$ cat src/rtl/dmem_arb_pkg.sv
// Shared types and defaults for the data-memory arbiter.
// Optional build macro: DMEM_ARB_FIXED_PRIO_EN (fixed m0-first priority instead of round-robin).
package dmem_arb_pkg;

  localparam int DEF_ADDR_W = 8;
  localparam int DEF_DATA_W = 32;

  typedef enum logic [1:0] {
    ST_IDLE = 2'd0,
    ST_ADDR = 2'd1,
    ST_DATA = 2'd2
  } state_t;

  typedef enum logic {
    ID_M0 = 1'b0,
    ID_M1 = 1'b1
  } req_id_t;

endpackage

$ cat src/rtl/rr_arb2.sv
// Combinational two-way picker producing a one-hot grant.
// With DMEM_ARB_FIXED_PRIO_EN defined m0 always wins; otherwise round-robin on the last grant.
module rr_arb2
  import dmem_arb_pkg::*;
(
  input  logic [1:0] req,
`ifndef DMEM_ARB_FIXED_PRIO_EN
  input  req_id_t    last,
`endif
  output logic [1:0] gnt
);

  always_comb begin
    gnt = 2'b00;
`ifdef DMEM_ARB_FIXED_PRIO_EN
    if (req[0]) begin
      gnt = 2'b01;
    end else if (req[1]) begin
      gnt = 2'b10;
    end
`else
    // On a tie the requester that did not win last time goes next.
    if (req == 2'b11) begin
      gnt = (last == ID_M1) ? 2'b01 : 2'b10;
    end else begin
      gnt = req;
    end
`endif
  end

endmodule

$ cat src/rtl/dmem_arbiter.sv
// Shares one synchronous single-port data memory between two requesters (m0, m1),
// sequencing each access as ADDR then DATA. Macro DMEM_ARB_FIXED_PRIO_EN selects fixed priority.
module dmem_arbiter
  import dmem_arb_pkg::*;
#(
  parameter int ADDR_W = DEF_ADDR_W,
  parameter int DATA_W = DEF_DATA_W
) (
  input  logic              clk,
  input  logic              rst,
  input  logic              m0_req,
  input  logic              m0_we,
  input  logic [ADDR_W-1:0] m0_addr,
  input  logic [DATA_W-1:0] m0_wdata,
  output logic              m0_gnt,
  output logic              m0_rvalid,
  output logic [DATA_W-1:0] m0_rdata,
  input  logic              m1_req,
  input  logic              m1_we,
  input  logic [ADDR_W-1:0] m1_addr,
  input  logic [DATA_W-1:0] m1_wdata,
  output logic              m1_gnt,
  output logic              m1_rvalid,
  output logic [DATA_W-1:0] m1_rdata,
  output logic [ADDR_W-1:0] mem_addr,
  output logic [DATA_W-1:0] mem_data,
  output logic              mem_wren,
  input  logic [DATA_W-1:0] mem_q,
  output logic [1:0]        dbg_state
);

  // Handshake: a requester holds req and its payload until it sees gnt (one cycle,
  // during ADDR); the payload is latched by then, so it must drop req or present a
  // new payload in the following cycle, otherwise the same access is repeated.

  state_t            state;
  state_t            state_nxt;
  logic [1:0]        req;
  logic [1:0]        pick;
  logic              take;
  logic [1:0]        gnt_q;
  logic              lat_we;
  logic [ADDR_W-1:0] lat_addr;
  logic [DATA_W-1:0] lat_wdata;
  req_id_t           lat_id;

  assign req  = {m1_req, m0_req};
  // Arbitration happens only at the edge leaving IDLE or DATA.
  assign take = ((state == ST_IDLE) || (state == ST_DATA)) && (req != 2'b00);

`ifdef DMEM_ARB_FIXED_PRIO_EN
  rr_arb2 u_pick (
    .req (req),
    .gnt (pick)
  );
`else
  req_id_t last_id;

  rr_arb2 u_pick (
    .req  (req),
    .last (last_id),
    .gnt  (pick)
  );

  always_ff @(posedge clk or posedge rst) begin
    if (rst) begin
      last_id <= ID_M1;
    end else if (take) begin
      last_id <= pick[1] ? ID_M1 : ID_M0;
    end
  end
`endif

  always_ff @(posedge clk or posedge rst) begin
    if (rst) begin
      state <= ST_IDLE;
    end else begin
      state <= state_nxt;
    end
  end

  always_comb begin
    state_nxt = state;
    case (state)
      ST_IDLE: if (take) state_nxt = ST_ADDR;
      ST_ADDR: state_nxt = ST_DATA;
      ST_DATA: state_nxt = take ? ST_ADDR : ST_IDLE;
      default: state_nxt = ST_IDLE;
    endcase
  end

  always_ff @(posedge clk or posedge rst) begin
    if (rst) begin
      gnt_q     <= 2'b00;
      lat_we    <= 1'b0;
      lat_addr  <= '0;
      lat_wdata <= '0;
      lat_id    <= ID_M0;
    end else begin
      gnt_q <= take ? pick : 2'b00;
      if (take) begin
        lat_id    <= pick[1] ? ID_M1 : ID_M0;
        lat_we    <= pick[1] ? m1_we : m0_we;
        lat_addr  <= pick[1] ? m1_addr : m0_addr;
        lat_wdata <= pick[1] ? m1_wdata : m0_wdata;
      end
    end
  end

  // Write strobe decodes straight from state so an async reset kills it at once.
  always_comb begin
    mem_wren  = 1'b0;
    mem_data  = '0;
    m0_rvalid = 1'b0;
    m1_rvalid = 1'b0;
    m0_rdata  = '0;
    m1_rdata  = '0;
    if (state == ST_DATA) begin
      mem_wren = lat_we;
      mem_data = lat_wdata;
      if (!lat_we) begin
        if (lat_id == ID_M0) begin
          m0_rvalid = 1'b1;
          m0_rdata  = mem_q;
        end else begin
          m1_rvalid = 1'b1;
          m1_rdata  = mem_q;
        end
      end
    end
  end

  // The latched address is stable through ADDR/DATA and holds its value in IDLE.
  assign mem_addr  = lat_addr;
  assign m0_gnt    = gnt_q[0];
  assign m1_gnt    = gnt_q[1];
  assign dbg_state = state;

endmodule
$ cat config.mk
export PLATFORM = ihp-sg13g2
export DESIGN_NAME = dmem_arbiter
export DESIGN_NICKNAME = d
export VERILOG_FILES = /design/src/rtl/dmem_arb_pkg.sv /design/src/rtl/rr_arb2.sv /design/src/rtl/dmem_arbiter.sv
export SDC_FILE = /design/constraint.sdc
export NUM_CORES = 1
export LEC_CHECK = 0
export ABC_AREA = 1
export BUFFER_PORTS_ARGS = -buffer_cell sg13g2_buf_4
export CAP_MARGIN = 10
export CORE_MARGIN = 20
export CORE_UTILIZATION = 46
export DETAILED_ROUTE_END_ITERATION = 10
export GPL_TIMING_DRIVEN = 0
export PLACE_DENSITY_LB_ADDON = 0.05
export SLEW_MARGIN = 25
export SYNTH_ARGS = -nofsm -noshare
export SYNTH_HDL_FRONTEND = slang
export SYNTH_SLANG_ARGS = --single-unit
$ cat constraint.sdc
create_clock -name clk -period 1.8 [get_ports clk]
set_clock_uncertainty 0.15 [all_clocks]
set_input_delay 0.27 -clock clk [delete_from_list [all_inputs] [get_ports clk]]
set_output_delay 0.27 -clock clk [all_outputs]
set_load 0.005 [all_outputs]
$ cat ihp-sg13g2_excerpts/config.mk
# From ihp-sg13g2/config.mk (excerpt)
# A value set with ?= is a default, which the design's own settings replace.
export DONT_USE_CELLS += \
sg13g2_lgcp_1 \
sg13g2_sighold \
sg13g2_slgcp_1 \
sg13g2_dfrbp_2
export IO_PLACER_V ?= Metal2
export IO_PLACER_H ?= Metal3
export CORE_MARGIN ?= 17.5
export PLACE_DENSITY ?= 0.65
export MIN_ROUTING_LAYER    ?= Metal2
export MAX_ROUTING_LAYER    ?= Metal5
$ cat ihp-sg13g2_excerpts/tech.lef
# From ihp-sg13g2/lef/sg13g2_tech.lef (excerpt)
LAYER Metal1
  TYPE ROUTING ;
  DIRECTION HORIZONTAL ;
  PITCH 0.42 ;
  WIDTH 0.16 ;
END Metal1
LAYER Metal2
  TYPE ROUTING ;
  DIRECTION VERTICAL ;
  PITCH 0.48 ;
  WIDTH 0.20 ;
END Metal2
LAYER Metal3
  TYPE ROUTING ;
  DIRECTION HORIZONTAL ;
  PITCH 0.42 ;
  WIDTH 0.20 ;
END Metal3
LAYER Metal4
  TYPE ROUTING ;
  DIRECTION VERTICAL ;
  PITCH 0.48 ;
  WIDTH 0.20 ;
END Metal4
LAYER Metal5
  TYPE ROUTING ;
  DIRECTION HORIZONTAL ;
  PITCH 0.42 ;
  WIDTH 0.20 ;
END Metal5
# From ihp-sg13g2/lef/sg13g2_stdcell.lef (excerpt)
SITE CoreSite
  CLASS CORE ;
  SIZE 0.48 BY 3.78 ;
END CoreSite
$ cat ihp-sg13g2_excerpts/setRC.tcl
# From ihp-sg13g2/setRC.tcl (excerpt)
# Resistance in kohm and capacitance in pF, per um of wire. Final timing uses extracted values instead.
set_layer_rc -layer Metal2 -resistance 2.53519E-03 -capacitance 1.69121E-04
set_layer_rc -layer Metal3 -resistance 1.54329E-03 -capacitance 1.82832E-04
set_layer_rc -layer Metal4 -resistance 6.31424E-04 -capacitance 1.66454E-04
set_layer_rc -layer Metal5 -resistance 6.84051E-04 -capacitance 8.57431E-05
set_wire_rc -signal -resistance 2.07259E-03 -capacitance 1.73072E-04
set_wire_rc -clock -resistance 2.48603E-03 -capacitance 1.44812E-04
$ cat ihp-sg13g2_excerpts/cells.lib
/* Parts of the Liberty data used for synthesis and timing (excerpt, values as in the source). It
   holds, for a selection of cell families, the type with the most total area after synthesis. Some
   cells of the worst setup path after layout are included. Some of that path's arcs have their
   delay table, with only the index points near the path's slews and loads. Everything else is left
   out. */
/* ihp-sg13g2/lib/sg13g2_stdcell_typ_1p20V_25C.lib */
library (sg13g2_stdcell_typ_1p20V_25C) {
  delay_model : table_lookup;
  capacitive_load_unit (1,pf);
  leakage_power_unit : "1pW";
  time_unit : "1ns";
  voltage_unit : "1V";
  nom_temperature : 25;
  nom_voltage : 1.2;
  operating_conditions (sg13g2_stdcell_typ_1p20V_25C) {
    process : 1;
    temperature : 25;
    voltage : 1.2;
  }
  lu_table_template (TIMING_DELAY_7x7ds1) {
    variable_1 : input_net_transition;
    variable_2 : total_output_net_capacitance;
  }
  cell (sg13g2_buf_4) {
    area : 14.5152;
    cell_leakage_power : 337.354;
    pin (X) {
      direction : "output";
      function : "A";
      max_capacitance : 1.2;
      timing () {
        related_pin : "A";
        timing_sense : positive_unate;
        timing_type : combinational;
        cell_rise (TIMING_DELAY_7x7ds1) {
          index_1 ("0.0186, 0.0966");
          index_2 ("0.001, 0.0936");
          values ( \
            "0.0708627, 0.146472", \
            "0.112562, 0.189354" \
          );
        }
      }
    }
    pin (A) {
      direction : "input";
      capacitance : 0.00370215;
    }
  }
  cell (sg13g2_dfrbpq_1) {
    area : 48.9888;
    cell_leakage_power : 510.516;
    pin (Q) {
      direction : "output";
      function : "IQ";
      max_capacitance : 0.3;
      timing () {
        related_pin : "CLK";
        timing_sense : non_unate;
        timing_type : rising_edge;
        cell_fall (TIMING_DELAY_7x7ds1) {
          index_1 ("0.0186, 0.0966");
          index_2 ("0.001, 0.0234, 0.039");
          values ( \
            "0.154285, 0.209118, 0.243731", \
            "0.191894, 0.246853, 0.281603" \
          );
        }
      }
    }
    pin (CLK) {
      direction : "input";
      capacitance : 0.00276968;
    }
    pin (D) {
      direction : "input";
      capacitance : 0.00141962;
    }
    pin (RESET_B) {
      direction : "input";
      capacitance : 0.00508666;
    }
    ff (IQ,IQN) {
      clear : "RESET_B'";
      clocked_on : "CLK";
      next_state : "D";
    }
  }
  cell (sg13g2_inv_1) {
    area : 5.4432;
    cell_leakage_power : 63.0032;
    pin (Y) {
      direction : "output";
      function : "!(A)";
      max_capacitance : 0.3;
    }
    pin (A) {
      direction : "input";
      capacitance : 0.00286745;
    }
  }
  cell (sg13g2_inv_2) {
    area : 7.2576;
    pin (Y) {
      direction : "output";
      function : "!(A)";
      max_capacitance : 0.6;
      timing () {
        related_pin : "A";
        timing_sense : negative_unate;
        timing_type : combinational;
        cell_rise (TIMING_DELAY_7x7ds1) {
          index_1 ("0.0186, 0.0966, 0.174");
          index_2 ("0.001, 0.0468");
          values ( \
            "0.0178818, 0.0843021", \
            "0.0336635, 0.126716", \
            "0.0413265, 0.160105" \
          );
        }
      }
    }
    pin (A) {
      direction : "input";
      capacitance : 0.00567488;
    }
  }
  cell (sg13g2_nand2_1) {
    area : 7.2576;
    cell_leakage_power : 81.2456;
    pin (Y) {
      direction : "output";
      function : "!(A*B)";
      max_capacitance : 0.3;
    }
    pin (A) {
      direction : "input";
      capacitance : 0.00288593;
    }
    pin (B) {
      direction : "input";
      capacitance : 0.00297812;
    }
  }
  cell (sg13g2_nand2_2) {
    area : 10.8864;
    pin (Y) {
      direction : "output";
      function : "!(A*B)";
      max_capacitance : 0.6;
      timing () {
        related_pin : "A";
        timing_sense : negative_unate;
        timing_type : combinational;
        cell_fall (TIMING_DELAY_7x7ds1) {
          index_1 ("0.0186, 0.0966");
          index_2 ("0.001, 0.0468");
          values ( \
            "0.027759, 0.128487", \
            "0.0486642, 0.169885" \
          );
        }
      }
    }
    pin (A) {
      direction : "input";
      capacitance : 0.00559162;
    }
    pin (B) {
      direction : "input";
      capacitance : 0.00571313;
    }
  }
  cell (sg13g2_nor2_1) {
    area : 7.2576;
    cell_leakage_power : 82.9235;
    pin (Y) {
      direction : "output";
      function : "!(A+B)";
      max_capacitance : 0.3;
      timing () {
        related_pin : "B";
        timing_sense : negative_unate;
        timing_type : combinational;
        cell_rise (TIMING_DELAY_7x7ds1) {
          index_1 ("0.0966, 0.174");
          index_2 ("0.001, 0.0234, 0.039");
          values ( \
            "0.0583183, 0.203188, 0.293381", \
            "0.0706742, 0.236449, 0.327929" \
          );
        }
      }
    }
    pin (A) {
      direction : "input";
      capacitance : 0.00304068;
    }
    pin (B) {
      direction : "input";
      capacitance : 0.00291906;
    }
  }
}
# Use of the excerpt's cells after synthesis
# synth_cells_by_type
cell	count	area_um2
dfrbpq_1	47	2302.5
nand2_1	125	907.2
inv_1	120	653.2
nor2_1	65	471.7
buf_4	7	101.6
nand2_2	3	32.7
inv_2	3	21.8
other types (8)	145	1369.9
total	515	5860.5

# Cell delays on the worst setup path of the routed design
# With extracted wires. A load is pins plus wire; the timer also models wire resistance, so a delay can differ from the table's value at that load.
# layout_launch
kind	register -> output
launch_clock_arrival_ns	0.2321
# layout_path_arcs
cell	arc	edge_in_out	input_wire_delay_ns	in_slew_ns	fanout	load_cap_pF	arc_delay_ns
dfrbpq_1	CLK->Q	rise->fall	0.0000	0.0514	2	0.0148	0.2038
inv_2	A->Y	fall->rise	0.0002	0.0536	4	0.0188	0.0553
nand2_2	A->Y	rise->fall	0.0002	0.0498	5	0.0241	0.0907
nor3_2	C->Y	fall->rise	0.0006	0.0854	2	0.0130	0.1216
inv_2	A->Y	rise->fall	0.0001	0.1201	5	0.0240	0.0822
buf_4	A->X	fall->fall	0.0002	0.0617	3	0.0177	0.0946
buf_1	A->X	fall->fall	0.0003	0.0290	8	0.0363	0.1411
nor2_1	B->Y	fall->rise	0.0004	0.1176	1	0.0069	0.1015
buf_4	A->X	rise->rise	0.0001	0.0879	1	0.0114	0.1165
# layout_capture
arrival_ns	1.2416
required_ns	1.3800
slack_ns	0.1384

==> metrics.yaml <==
status:
  status: "complete, no violations"
power_and_ir_drop:
  ir_drop_mv: 4.96
  leakagePower_uw: 0.254
  power_density_mw_per_mm2: 320
  finalPower_uw: 3060
timing:
  finalSetupViolCount: 0
  hold_ws_ns: 0.121
  tightest_slew_ns: 0.275
  fin_crit_sh_pct: 92.3
  fin_tns_setup_ns: 0
  drv_fanout: 0
  max_freq_ghz: 0.602
  final_max_slew_viol_count: 0
  slew_headroom_pct: 89.0
  rsz0062_at_grt: "false"
  min_period_ns: 1.66
  hold_viol_final: 0
yosys:
  ys_seq_elements: 47
  syn_area_mm2: 0.00586
  syn_avg_cell_area_um2: 11.4
  syn_inst: 515
  yosysTopAreaCellShare_pct: 39.3
  seq_area_frac_synth_pct: 39.3
  ys_warn_count: 1
  ys_types: 15
  ys_top_cells_by_area: "dfrbpq_1 (39%), nand2_1 (15%), nand3_1 (13%)"
  netlist.top_cell.by_area: "dfrbpq_1"
  synth.net_count: 633
drt:
  drtIter0Drc: 175
  antenna_left: 0
  drt-pass1-iter-count: 4
  drc_errors: 0
  num_vias: 3935
  wl_per_cell_um: 24.3
  via_per_inst: 4.96
  postRouteWirelength_mm: 19.3
worst_setup_path:
  slowest_delay_ns: 0.20
  critPathBufInv: 5
  cp-end-kind: "primary output"
  required_ns: 1.38
  path_cells: "inv_2 > nand2_2 > nor3_2 > inv_2 > buf_4 > buf_1 > nor2_1 > buf_4"
  path_class: "register to primary output"
  crit_fanout: 8
  worstPathArrival_ns: 1.24
  critPathSlowestCell: "dfrbpq_1"
  rrSetupSlack_ns: 0.32
  start_kind: "register"
  path_delay_family: "buffers and inverters"
clocking:
  cts_max_level: 3
  insertion_delay_ns: 0.23
  cts_root_buf: "buf_4"
  clkSinkCount: 47
  clockBufferDepth: 2
  numCtsBuffers: 9
  hold_buffers: 0
  clk_pin_slew_ns: 0.05
  cts_tree: "built"
  ctsResizeCount: 0
floorplanning:
  nWellTaps: 0
  rows: 29
  die_x_um: 153
  start_util_pct: 47.6
  io_pins: 229
  die_area_mm2: 0.0234
  die_h_um: 153
  coreArea_mm2: 0.0123
layout:
  finalInstanceArea_mm2: 0.00959
  drive_gt1_share_pct: 33.4
  n_antenna_cell: 0
  mostFrequentLayoutCells: "buf_4 (243), nand2_1 (125), inv_1 (121)"
  post-route-util_pct: 77.9
  num-nets-final: 912
  synthToLayoutAreaGrowth_pct: 63.6
  layout_commonest_cell: "buf_4"
placed_design:
  place_area_mm2: 0.00943
  numPortBuffers: 227
  dpl.hpwl_mm: 16.8
  gp_congestion: 0.574
global_route:
  antenna_found_initial: 0
  first_global_vias: 4030
  grt_overflow: 0
  grt_first_pass_wirelength_mm: 29.3
  gr-usage-all-layers_pct: 11.1
  grt_start_max_net_pins: 9
job:
  max_cap_viol_count: 0
hold_path:
  hold_path_class: "primary input to register"
flip-flops by register name, indices dropped and copies added, names as in the netlist:
register,flops
lat_id,1
lat_we,1
gnt_q,2
last_id,1
dbg_state,2
mem_addr,8
lat_wdata,32
Yosys cell counts:
cell,n
inv_1,120
nor2b_1,33
buf_4,7
nand2_2,3
buf_8,4
nor2_1,65
buf_2,9
inv_2,3
dfrbpq_1,47
nand3_1,82
nand2_1,125
o21ai_1,3
buf_1,11
inv_4,1
nor3_2,2
per-stage QoR:
| stage | instances | worst slack [ns] |
|---|---|---|
| detailed placement | 780 | 0.196 |
| CTS | 790 | 0.0516 |
| floorplan | 515 | 0.351 |
| finish | 793 | 0.138 |
| global route | 793 | 0.0201 |
| global placement | 742 | -0.0799 |
worst register-to-register path, stage by stage (launching register included):
cell and delay (ns):
dfrbpq_1 0.20, inv_2 0.06, o21ai_1 0.05, buf_2 0.12, inv_4 0.04, buf_1 0.24, buf_8 0.15, buf_1 0.17
nand2_1 0.11, o21ai_1 0.06
metal layers:
layer / track usage [%] / vias up / wire [µm] / part of all wire, %
Metal5: 0 / - / 0 / 0
Metal4: 0.253 / 0 / 547 / 2.8
Metal3: 16.1 / 92 / 7850 / 41
Metal2: 29.9 / 1750 / 10900 / 56
Metal1: - / 2093 / - / -
final cells by class:
cell class	instances	area, µm²
Inverter	124	686
Timing Repair Buffer	268	3590
Sequential cell	47	2300
Multi-Input combinational cell	313	2510
Clock inverter	1	5.44
Clock buffer	9	131
Fill cell	593	2720
Buffer	31	357
path summary, 6_finish.rpt:
check,start,end,cells after the start
hold / removal,m0_addr[4],mem_addr[4]$_DFFE_PP0P_,5
max in group asynchronous,rst,lat_wdata[9]$_DFFE_PP0P_,5
setup reg to reg,dbg_state[0]$_DFFE_PP0P_,last_id$_DFFE_PP1P_,9
hold reg to reg,lat_wdata[21]$_DFFE_PP0P_,lat_wdata[21]$_DFFE_PP0P_,2
setup / recovery,dbg_state[0]$_DFFE_PP0P_,m0_rdata[9],8
min in group asynchronous,rst,mem_addr[7]$_DFFE_PP0P_,3
where the power goes:
group	total, µW	switching, µW	internal [µW]
clock network	424	238	186
registers	1740	69.9	1670
logic	900	389	511
total	3060	697	2370
timing repair:
item | in CTS | in global routing
hold endpoints to repair | 0 | 0
setup buffers | 0 | 3
endpoints found under the setup margin | 0 | 38
kinds of logic after synthesis:
kind of cell,share of synthesized area (%)
buf+inv,17.8
flops,39.3
simple gates,42.4
compound gates,0.464
Note: power is estimated with default switching activity, not from simulation.
